===== src/rtl/lab4_pkg.sv =====
// Shared Lab4 datapath definitions.
// FSM state encoding and default operand width.
package lab4_pkg;

  localparam int WIDTH_DEF = 5;

  typedef enum logic [1:0] {
    IDLE  = 2'b00,
    SHIFT = 2'b01,
    DONE  = 2'b10
  } state_t;

  function automatic int cnt_bits(input int w);
    return (w > 1) ? $clog2(w) : 1;
  endfunction

endpackage


===== src/rtl/serial_subtractor5_if.sv =====
// start/busy/done bus for the serial subtractor.
// master drives request+operands, slave returns status+result.
interface serial_subtractor5_if #(
  parameter int WIDTH = lab4_pkg::WIDTH_DEF
);

  logic             start;
  logic [WIDTH-1:0] in_a;
  logic [WIDTH-1:0] in_b;
  logic             in_c;
  logic             busy;
  logic             done;
  logic [WIDTH-1:0] out_d;
  logic             out_b;

  modport master (
    output start, in_a, in_b, in_c,
    input  busy, done, out_d, out_b
  );

  modport slave (
    input  start, in_a, in_b, in_c,
    output busy, done, out_d, out_b
  );

endinterface


===== src/rtl/fullAdder.sv =====
// One-bit full adder from lab4_1.
// Ports: a, b, cin in; sum, cout out.
module fullAdder (
  input  logic a,
  input  logic b,
  input  logic cin,
  output logic sum,
  output logic cout
);

  assign sum  = a ^ b ^ cin;
  assign cout = (a & b) | (a & cin) | (b & cin);

endmodule


===== src/rtl/serial_subtractor5.sv =====
// Bit-serial A - B - borrow_in, LSB first, one fullAdder.
// Ports: clk, reset (sync, high), bus (slave: start/operands in, busy/done/out_d/out_b out).
module serial_subtractor5
  import lab4_pkg::*;
#(
  parameter int WIDTH = WIDTH_DEF
) (
  input  logic                 clk,
  input  logic                 reset,
  serial_subtractor5_if.slave  bus
);

  localparam int CW = cnt_bits(WIDTH);
  localparam logic [CW-1:0] LAST = CW'(WIDTH - 1);

  state_t           state;
  logic [WIDTH-1:0] a_sh;
  logic [WIDTH-1:0] b_sh;
  logic [WIDTH-1:0] res;
  logic             carry_ff;
  logic [CW-1:0]    count;
  logic             busy_q;
  logic             done_q;
  logic [WIDTH-1:0] d_q;
  logic             b_q;
  logic             sum;
  logic             cout;
  logic [WIDTH-1:0] res_nxt;

  // Subtraction as a + ~b + ~bin: carry set means no borrow.
  fullAdder u_fa (
    .a    (a_sh[0]),
    .b    (b_sh[0]),
    .cin  (carry_ff),
    .sum  (sum),
    .cout (cout)
  );

  assign res_nxt = {sum, res[WIDTH-1:1]};

  always_ff @(posedge clk) begin
    if (reset) begin
      state    <= IDLE;
      a_sh     <= '0;
      b_sh     <= '0;
      res      <= '0;
      carry_ff <= 1'b0;
      count    <= '0;
      busy_q   <= 1'b0;
      done_q   <= 1'b0;
      d_q      <= '0;
      b_q      <= 1'b0;
    end else begin
      unique case (state)
        IDLE, DONE: begin
          done_q <= 1'b0;
          if (bus.start) begin
            a_sh     <= bus.in_a;
            b_sh     <= ~bus.in_b;
            carry_ff <= ~bus.in_c;
            count    <= '0;
            busy_q   <= 1'b1;
            state    <= SHIFT;
          end else begin
            state <= IDLE;
          end
        end
        SHIFT: begin
          res      <= res_nxt;
          a_sh     <= a_sh >> 1;
          b_sh     <= b_sh >> 1;
          carry_ff <= cout;
          count    <= count + 1'b1;
          if (count == LAST) begin
            d_q    <= res_nxt;
            b_q    <= ~cout;
            busy_q <= 1'b0;
            done_q <= 1'b1;
            state  <= DONE;
          end
        end
        default: state <= IDLE;
      endcase
    end
  end

  assign bus.busy  = busy_q;
  assign bus.done  = done_q;
  assign bus.out_d = d_q;
  assign bus.out_b = b_q;

endmodule


===== src/flat_wrapper.sv =====
// flat-port wrapper written by rule: the top's interface ports become plain ports
module serial_subtractor5_flat import lab4_pkg::*;
#(
  parameter int WIDTH = WIDTH_DEF
)
  (clk, reset, bus_start, bus_in_a, bus_in_b, bus_in_c, bus_busy, bus_done, bus_out_d, bus_out_b);
  serial_subtractor5_if #(.WIDTH(WIDTH)) bus_i ();
  input  logic clk;
  input  logic reset;
  input wire logic [$bits(bus_i.start)-1:0] bus_start;
  input wire logic [$bits(bus_i.in_a)-1:0] bus_in_a;
  input wire logic [$bits(bus_i.in_b)-1:0] bus_in_b;
  input wire logic [$bits(bus_i.in_c)-1:0] bus_in_c;
  output wire logic [$bits(bus_i.busy)-1:0] bus_busy;
  output wire logic [$bits(bus_i.done)-1:0] bus_done;
  output wire logic [$bits(bus_i.out_d)-1:0] bus_out_d;
  output wire logic [$bits(bus_i.out_b)-1:0] bus_out_b;
  assign bus_i.start = bus_start;
  assign bus_i.in_a = bus_in_a;
  assign bus_i.in_b = bus_in_b;
  assign bus_i.in_c = bus_in_c;
  assign bus_busy = bus_i.busy;
  assign bus_done = bus_i.done;
  assign bus_out_d = bus_i.out_d;
  assign bus_out_b = bus_i.out_b;
  serial_subtractor5 #(.WIDTH(WIDTH)) u_core (.clk(clk), .reset(reset), .bus(bus_i));
endmodule

===== config.mk =====
export PLATFORM = ihp-sg13g2
export DESIGN_NAME = serial_subtractor5_flat
export DESIGN_NICKNAME = d
export VERILOG_FILES = /design/src/rtl/lab4_pkg.sv /design/src/rtl/serial_subtractor5_if.sv /design/src/rtl/fullAdder.sv /design/src/rtl/serial_subtractor5.sv /design/src/flat_wrapper.sv
export SDC_FILE = /design/constraint.sdc
export NUM_CORES = 1
export LEC_CHECK = 0
export BUFFER_PORTS_ARGS = -buffer_cell sg13g2_buf_2
export CAP_MARGIN = 25
export CORE_UTILIZATION = 45
export CTS_BUF_LIST = sg13g2_buf_8
export DETAILED_ROUTE_END_ITERATION = 12
export PLACE_DENSITY = 0.79
export SLEW_MARGIN = 20
export SYNTH_ARGS = -nofsm -noshare
export SYNTH_HDL_FRONTEND = slang
export SYNTH_SLANG_ARGS = --single-unit

===== constraint.sdc =====
create_clock -name clk -period 2.5 [get_ports clk]
set_input_delay 0.375 -clock clk [delete_from_list [all_inputs] [get_ports clk]]
set_output_delay 0.375 -clock clk [all_outputs]
set_load 0.02 [all_outputs]

==> impl_metrics.tcl, run 1 <==
set metrics [dict create \
    portBuffers 21 \
    grt_pass1_vias 1061 \
    status "finished clean" \
    vias 1028 \
    clkSinkCount 28 \
    cp_max_fo 8 \
    fin_ws_ns 1.34 \
    synth_cell_type_count 21 \
    syn_inst 143 \
    drv_fanout 0 \
    hpwl_um 3100 \
    worst_pin_slew_ns 0.177 \
    track_usage_pct 5.14 \
    synth_warnings 1 \
    ys_seq_area_share_pct 57.2 \
    grt_overflow 0 \
    dieArea_mm2 0.0117 \
    path_class "reg -> reg" \
    drv_slew 0 \
    core_mm2 0.00493 \
    cts_buffers 5 \
    worstSetupEndpoint "u_core.bus.out_b" \
    final.setup.tns_ns 0 \
    regToRegSetupSlack_ns 1.34 \
    cts_root_buf "buf_8" \
    power.density_mw_per_mm2 332 \
    via_per_inst 5.22 \
    critPathLaunchType "flip-flop" \
    p_leak_nw 136 \
    gp_congestion 0.496 \
    tritoncts "done" \
    clk_path_buf_depth 2 \
    critPathArrivalTime_ns 1.18 \
    drive_gt1_share_pct 14.7 \
    grt_pass1_wl_um 6390 \
    cts_resized 0 \
    clk_pin_slew_ns 0.03 \
    r2r_cells 6 \
    remaining_drc_errors 0 \
    tap-cell-count 0 \
    seq_area_mm2 0.00137 \
    die-height_um 108 \
    post_drt_wl_per_cell_um 19.7 \
    hp-class "reg -> reg" \
    max_freq_mhz 864 \
    dp.cells 192 \
    placementRows 18 \
    fin_worst_skew_ns 0.00229 \
    antenna_found_initial 0 \
    htreeDepth 2 \
    avgSynthCellArea_um2 16.8 \
    critPathRequiredTime_ns 2.52 \
    fillCellCount 282 \
    finalPower_w 0.000964 \
    syn_to_final_growth_pct 21.0 \
    first_iter_violations 52 \
    instances_no_fill 197 \
    firstDrtPassIters 4 \
    yosys-top-cells-area "dfrbpq_1, nand2_1, a21oi_1" \
    reg2reg_to "u_core.bus.out_b" \
    antennaDiodeCount 0 \
    die_w_um 108 \
    postPlaceCellArea_mm2 0.00278 \
    period_minus_slack_ns 1.16 \
    synth_top_area_share_pct 57.2 \
    final_area_mm2 0.00290 \
    peakVddDrop_uv 5260 \
    ant_nets 0 \
    routed_wirelength_um 3870 \
    ys_seq_elements 28 \
    final_hold_viol_count 0 \
    cts_setup_buffers 0 \
    fin_nets 213 \
    setup_viol 0 \
    top_level_ports 22 \
    crit_start "u_core.state[0]" \
    netlist_area_mm2 0.00240 \
    yosysTopAreaCell "dfrbpq_1" \
    postCtsHoldBufs 0 \
    start_util_pct 48.6 \
    maxCapViolCount 0 \
    worstReg2RegStart "u_core.state[0]" \
    finalCritPeriodShare_pct 46.3 \
    multiInputGateArea_um2 940 \
    rsz0062_at_grt "no" \
    grt_max_degree 9 \
    endpoint_kind "flip-flop" \
    clkLatencyLatePin_ns 0.14 \
    slew_headroom_pct 92.9 \
    dp_slack_ns 1.28 \
]
## worst max-delay path, stage by stage (launching register included)
cell	delay, ns
dfrbpq_1	0.22
nor2b_2	0.14
buf_1	0.17
nand3_1	0.18
buf_1	0.17
a21oi_1	0.11
nor3_2	0.04
## power breakdown
part | total, W | internal [W] | switching (W)
clock | 0.000251 | 0.000148 | 0.000103
sequential | 0.000642 | 0.000632 | 0.00000979
combinational | 0.0000710 | 0.0000313 | 0.0000397
total | 0.000964 | 0.000811 | 0.000152
## per-layer routing
metal / track usage, % / wire length (um) / vias up
Metal4: 0 / 52 / 0
Metal2: 14.0 / 2180 / 446
Metal5: 0 / 0 / -
Metal1: - / - / 573
Metal3: 7.40 / 1640 / 9
## cell families after synthesis
kind of cell	after synthesis	synth area share, %
AO/OA/AOI/OAI	23	9.01
XOR/XNOR	3	1.82
buffers and inverters	10	3.26
flip-flops	28	57.2
multiplexers	5	3.79
other	1	0.303
AND/OR/NAND/NOR	73	24.6
## synthesized netlist by cell type
master,instances
inv_1,1
nor3_2,1
o21ai_1,1
nor2b_2,2
xor2_1,1
nor3_1,5
and3_1,1
tiehi,1
or2_1,5
buf_1,5
nand2_1,30
mux2_1,5
a22oi_1,2
buf_2,4
nand2b_1,2
xnor2_1,2
a21oi_1,19
dfrbpq_1,28
nand3_1,7
a21o_1,1
nor2_1,20
## layout by cell type, fill, tap and decap left out
cell       n
nand2_1   30
dfrbpq_1  28
tiehi     28
buf_2     21
nor2_1    20
a21oi_1   19
buf_1     10
nand3_1    7
mux2_1     5
nor3_1     5
or2_1      5
buf_8      5
nand2b_1   2
nor2b_2    2
xnor2_1    2
a22oi_1    2
o21ai_1    1
a21o_1     1
and3_1     1
nor3_2     1
xor2_1     1
inv_1      1
## registers in the layout (all words and copies together) (netlist names)
name	cells
u_core.a_sh	5
u_core.b_sh	5
u_core.bus.out_d	5
u_core.res	4
u_core.count	3
u_core.state	2
u_core.bus.busy	1
u_core.bus.done	1
u_core.bus.out_b	1
u_core.carry_ff	1
## through the flow
step                      hold WS (ns)  utilization, %
after floorplan                  0.272               -
after global placement           0.283            56.4
after detailed placement         0.284            56.4
after CTS                        0.296            58.8
after global routing             0.306            58.8
final                            0.295            58.8
## final cells by class
| class | instances | share of cell area, % |
|---|---|---|
| clock buffers | 5 | 4.07 |
| inverters | 1 | 0.188 |
| multi-input cells | 104 | 32.4 |
| flip-flops and latches | 28 | 47.3 |
| tie cells | 28 | 7.00 |
| repair buffers | 31 | 9.07 |
## how the worst min path moves through the flow
stage	cells past startpoint	slack [ns]	to	from
finish	2	0.29	u_core.b_sh[0]	u_core.b_sh[1]
global placement	2	0.28	u_core.b_sh[1]	u_core.b_sh[2]
floorplan	2	0.27	u_core.b_sh[0]	u_core.b_sh[1]
detailed placement	2	0.28	u_core.b_sh[0]	u_core.b_sh[1]
CTS	2	0.30	u_core.b_sh[0]	u_core.b_sh[1]
global route	2	0.31	u_core.b_sh[0]	u_core.b_sh[1]
Power figures use the tool's default switching activity.
==> inputs of run 2 (changes only) <==
--- a/config.mk
+++ b/config.mk
@@ -10,7 +10,7 @@
 export CORE_UTILIZATION = 45
 export CTS_BUF_LIST = sg13g2_buf_8
 export DETAILED_ROUTE_END_ITERATION = 12
-export PLACE_DENSITY = 0.79
+export PLACE_DENSITY = 0.82
 export SLEW_MARGIN = 20
 export SYNTH_ARGS = -nofsm -noshare
 export SYNTH_HDL_FRONTEND = slang
==> constraint.sdc (replaced) <==
create_clock -name clk -period 1 [get_ports clk]
set_input_delay 0.15 -clock clk [delete_from_list [all_inputs] [get_ports clk]]
set_output_delay 0.15 -clock clk [all_outputs]
set_load 0.02 [all_outputs]
==> run 2 against run 1 <==
  * Clock skew is essentially flat
  * Sequential cell count is the same
  * Fmax grew 29%
  * Die area is the same
  * Count of clock-buffer cells in the layout is the same
  * Setup slack lost 1.2 ns
  * Power grew to 2.5 times the previous value
  * Combinational power grew to 2.7 times the previous value
  * Final cell count grew 3.0%
  * Via count is essentially flat
  * Core utilization grew 1.1 points
  * Sequential share of layout area shrank 0.78 points
  * Critical endpoint is now u_core.bus.out_d[1]
==> impl_metrics.tcl, run 2 (synthesized netlist as in run 1, its figures left out) <==
set metrics [dict create \
    critPathArrivalTime_ns 0.91 \
    final_cell_mix "nand2_1, tiehi, dfrbpq_1, buf_2, nor2_1" \
    power.density_mw_per_mm2 816 \
    dieArea_mm2 0.0117 \
    routed_wirelength_um 4020 \
    final_common_cell "nand2_1" \
    hp-class "in -> reg" \
    ant_nets 0 \
    die_w_um 108 \
    switching_share_pct 15.5 \
    p_int_w 0.00204 \
    grt_overflow 0 \
    antenna_found_initial 0 \
    hpwl_um 3290 \
    htreeDepth 2 \
    vias 1027 \
    utilization_pct 59.9 \
    p_clk_share_pct 25.5 \
    maxCapViolCount 0 \
    track_usage_pct 5.49 \
    grt_pass1_vias 1099 \
    final.setup.tns_ns 0 \
    first_iter_violations 64 \
    period_minus_slack_ns 0.896 \
    portBuffers 21 \
    antennaDiodeCount 0 \
    critPathRequiredTime_ns 1.02 \
    placementRows 18 \
    rsz0062_at_grt "no" \
    cts_root_buf "buf_8" \
    tritoncts "done" \
    remaining_drc_errors 0 \
    grt_pass1_wl_um 6850 \
    final_hold_viol_count 0 \
    max_freq_mhz 1120 \
    setup_viol 0 \
    clkSinkCount 28 \
    status "finished clean" \
    via_per_inst 5.06 \
    clk_pin_slew_ns 0.03 \
    tap-cell-count 0 \
    finalCritPeriodShare_pct 89.6 \
    syn_to_final_growth_pct 23.2 \
    post_drt_wl_per_cell_um 19.8 \
    endpoint_kind "flip-flop" \
    seqPwrFrac_pct 66.6 \
    clkLatencyLatePin_ns 0.14 \
    top_level_ports 22 \
    slew_headroom_pct 91.9 \
    gp_congestion 0.498 \
    die-height_um 108 \
    path_class "reg -> reg" \
    fin_nets 219 \
    cp_max_fo 6 \
    postCtsHoldBufs 0 \
    grt_max_degree 9 \
    fillCellCount 263 \
    drive_gt1_share_pct 16.7 \
    finalPower_w 0.00241 \
    fin_worst_skew_ns 0.00190 \
    cts_buffers 5 \
    p_switching_w 0.000374 \
    core_mm2 0.00493 \
    worst_pin_slew_ns 0.203 \
    start_util_pct 48.6 \
    clk_path_buf_depth 2 \
    peakVddDrop_uv 7220 \
    drv_fanout 0 \
    p_leak_nw 138 \
    firstDrtPassIters 4 \
    drv_slew 0 \
    regToRegSetupSlack_ns 0.10 \
    p_comb_share_pct 7.8 \
    critPathLaunchType "flip-flop" \
]
-- run 2: worst paths after layout --
check / start / to / cells past startpoint
worst min register to register: u_core.bus.out_d[3] / u_core.bus.out_d[3] / 2
worst min-delay path: reset / u_core.b_sh[4] / 2
worst max register to register: u_core.count[1] / u_core.bus.out_d[1] / 5
worst max-delay path: u_core.count[1] / u_core.bus.out_d[1] / 5
-- run 2: critical path, stage by stage (launching register included) --
cell	delay (ns)
dfrbpq_1	0.20
nor2_1	0.12
nand3_1	0.18
buf_2	0.14
nand2_1	0.05
a21oi_1	0.08
-- run 2: layout make-up --
class / instances / area [um2] / share of cell area (%)
Inverter: 1 / 5.44 / 0.184
Sequential cell: 28 / 1370 / 46.5
Tie cell: 28 / 203 / 6.88
Clock buffer: 5 / 118 / 3.99
Multi-Input combinational cell: 104 / 940 / 31.8
Timing Repair Buffer: 37 / 314 / 10.6
-- run 2: repair_timing --
action,CTS,global route
setup buffers,0,0
endpoints found under the setup margin,0,4
resized for setup,0,1
-- run 2: through the flow --
| stage | hold WS [ns] | cells | cell area [um2] | setup slack [ns] |
|---|---|---|---|---|
| finish | 0.166 | 203 | 2950 | 0.104 |
| global route | 0.174 | 203 | 2950 | 0.0186 |
| CTS | 0.165 | 203 | 2950 | 0.0707 |
| detailed placement | 0.292 | 198 | 2830 | 0.0778 |
| global placement | 0.286 | 198 | 2830 | 0.130 |
| floorplan | 0.272 | 170 | 2590 | 0.168 |
-- run 2: power by group through the flow --
stage	combinational, W	sequential [W]	clock, W
final	0.000189	0.00161	0.000616
after global routing	0.000217	0.00161	0.000672
after detailed placement	0.000186	0.00162	0
after global placement	0.000180	0.00162	0
after floorplan	0.000128	0.00161	0
after CTS	0.000187	0.00160	0.000639
-- run 2: routing by layer --
metal	up-vias	wire length [um]	track usage, %
Metal1	586	-	-
Metal2	435	2370	15.2
Metal3	6	1630	7.66
Metal4	0	31	0
Metal5	-	0	0
==> inputs of run 3 (changes only) <==
--- a/config.mk
+++ b/config.mk
@@ -7,10 +7,11 @@
 export LEC_CHECK = 0
 export BUFFER_PORTS_ARGS = -buffer_cell sg13g2_buf_2
 export CAP_MARGIN = 25
-export CORE_UTILIZATION = 45
+export CORE_ASPECT_RATIO = 1.5
+export CORE_UTILIZATION = 40
 export CTS_BUF_LIST = sg13g2_buf_8
 export DETAILED_ROUTE_END_ITERATION = 12
-export PLACE_DENSITY = 0.82
+export PLACE_DENSITY = 0.75
 export SLEW_MARGIN = 20
 export SYNTH_ARGS = -nofsm -noshare
 export SYNTH_HDL_FRONTEND = slang
==> run 3 against run 2 <==
  * Final area up 1.4%
  * Core utilization is 7.4 points lower
  * Final cell count up 0.49%
  * Sequential share of layout area down 0.65 points
  * Power rose by 1.0%
  * Die area up 9.3%
  * Worst hold slack improved by 0.025 ns
==> impl_metrics.tcl, run 3 (synthesized netlist as in run 1, its figures left out) <==
set metrics [dict create \
    period_minus_slack_ns 0.921 \
    metal4_length_um 57 \
    critPathMaxStageDelay_ns 0.20 \
    worst-path-buf-inv 1 \
    worstReg2RegStart "u_core.state[0]" \
    setup_viol 0 \
    max_freq_mhz 1090 \
    syn_to_final_growth_pct 25.0 \
    top_level_ports 22 \
    clkLatencyLatePin_ns 0.15 \
    final_cell_mix "nand2_1, tiehi, dfrbpq_1, buf_2, nor2_1" \
    tritoncts "done" \
    cts_buffers 5 \
    worstSetupEndpoint "u_core.count[2]" \
    cpMaxStageDelayCell "dfrbpq_2" \
    critPathRequiredTime_ns 1.02 \
    start_util_pct 42.0 \
    dieArea_mm2 0.0127 \
    worst_pin_slew_ns 0.162 \
    cp.depth 5 \
    r2r_cells 5 \
    peakVddDrop_uv 3310 \
    instances_no_fill 204 \
    routed_wirelength_um 4010 \
    tap-cell-count 0 \
    drt-metal2-wl_um 2420 \
    status "finished clean" \
    cp_top_family "simple AND/OR/NAND/NOR gates" \
    grt_overflow 0 \
    final_hold_viol_count 0 \
    antenna_found_initial 0 \
    postCtsHoldBufs 0 \
    first_iter_violations 45 \
    drv_fanout 0 \
    fin_nets 220 \
    die-height_um 130 \
    postPlaceCellArea_mm2 0.00285 \
    p_leak_nw 183 \
    grt_pass1_vias 1095 \
    power.density_mw_per_mm2 813 \
    maxCapViolCount 0 \
    track_usage_pct 4.76 \
    final_area_mm2 0.00300 \
    drive_gt1_share_pct 18.1 \
    post_drt_wl_per_cell_um 19.6 \
    slew_headroom_pct 93.5 \
    remaining_drc_errors 0 \
    path_class "reg -> reg" \
    htreeDepth 2 \
    final.setup.tns_ns 0 \
    firstDrtPassIters 4 \
    endpoint_kind "flip-flop" \
    vias 1049 \
    regToRegSetupSlack_ns 0.08 \
    critPathArrivalTime_ns 0.94 \
    cp_max_fo 7 \
    fillCellCount 332 \
    metal3_wirelength_um 1520 \
    die_w_um 98.2 \
    critPathLaunchType "flip-flop" \
    crit_start "u_core.state[0]" \
    utilization_pct 52.5 \
    grt_max_degree 9 \
    fin_worst_skew_ns 0.00247 \
    core_mm2 0.00570 \
    final_common_cell "nand2_1" \
    antennaDiodeCount 0 \
    via_per_inst 5.14 \
    gp_congestion 0.455 \
    rsz0062_at_grt "no" \
    hp-class "in -> reg" \
    grt_pass1_wl_um 6510 \
    placementRows 24 \
    cts_root_buf "buf_8" \
    portBuffers 21 \
    cp_cell_sequence "nor2b_2 > buf_1 > nand3_1 > mux2_1 > nor2_1" \
    dp.cells 196 \
    drv_slew 0 \
    reg2reg_to "u_core.count[2]" \
    clkSinkCount 28 \
    finalCritPeriodShare_pct 92.1 \
    clk_path_buf_depth 2 \
    finalPower_w 0.00244 \
    ant_nets 0 \
    clk_pin_slew_ns 0.03 \
    hpwl_um 3090 \
]
run 3: cell types whose count changed in the layout (fill, tap and decap cells not counted):
cell and change:
buf_1 -2, buf_8 +2, buf_2 +1
run 3: per-stage QoR:
stage | worst slack (ns) | hold WS, ns
5_1_grt | 0.00900 | 0.190
2_1_floorplan | 0.168 | 0.272
3_5_place_dp | 0.0306 | 0.292
4_1_cts | 0.0102 | 0.190
6_report | 0.0789 | 0.192
3_3_place_gp | 0.0829 | 0.278
run 3: per-layer routing:
layer	GRT usage [%]	up-vias	share of wire, %
Metal5	0	-	0
Metal3	6.38	14	38
Metal4	0	0	1.4
Metal1	-	590	-
Metal2	13.3	445	60
run 3: power breakdown:
group	total (W)	switching, W	internal (W)
clock network	0.000631	0.000261	0.000369
registers	0.00161	0.0000242	0.00158
logic	0.000199	0.000103	0.0000961
run 3: final cells by class:
type,instances,area (um2),area share [%]
Clock buffer,5,118,3.94
Inverter,1,5.44,0.182
Multi-Input combinational cell,104,940,31.4
Sequential cell,28,1370,45.9
Tie cell,28,203,6.78
Timing Repair Buffer,38,356,11.9
run 3: repair_timing:
item                       CTS  global route
setup endpoints to repair    0             8
gates resized for setup      0             2
setup buffers                0             3
run 3: how the worst min path moves through the flow:
stage,cells after the start,to,from,slack (ns)
6_report,2,u_core.bus.out_d[2],reset,0.19
5_1_grt,2,u_core.bus.out_d[2],reset,0.19
4_1_cts,2,u_core.bus.out_d[2],reset,0.19
3_5_place_dp,2,u_core.b_sh[2],u_core.b_sh[3],0.29
3_3_place_gp,2,u_core.b_sh[0],u_core.b_sh[1],0.28
2_1_floorplan,2,u_core.b_sh[0],u_core.b_sh[1],0.27
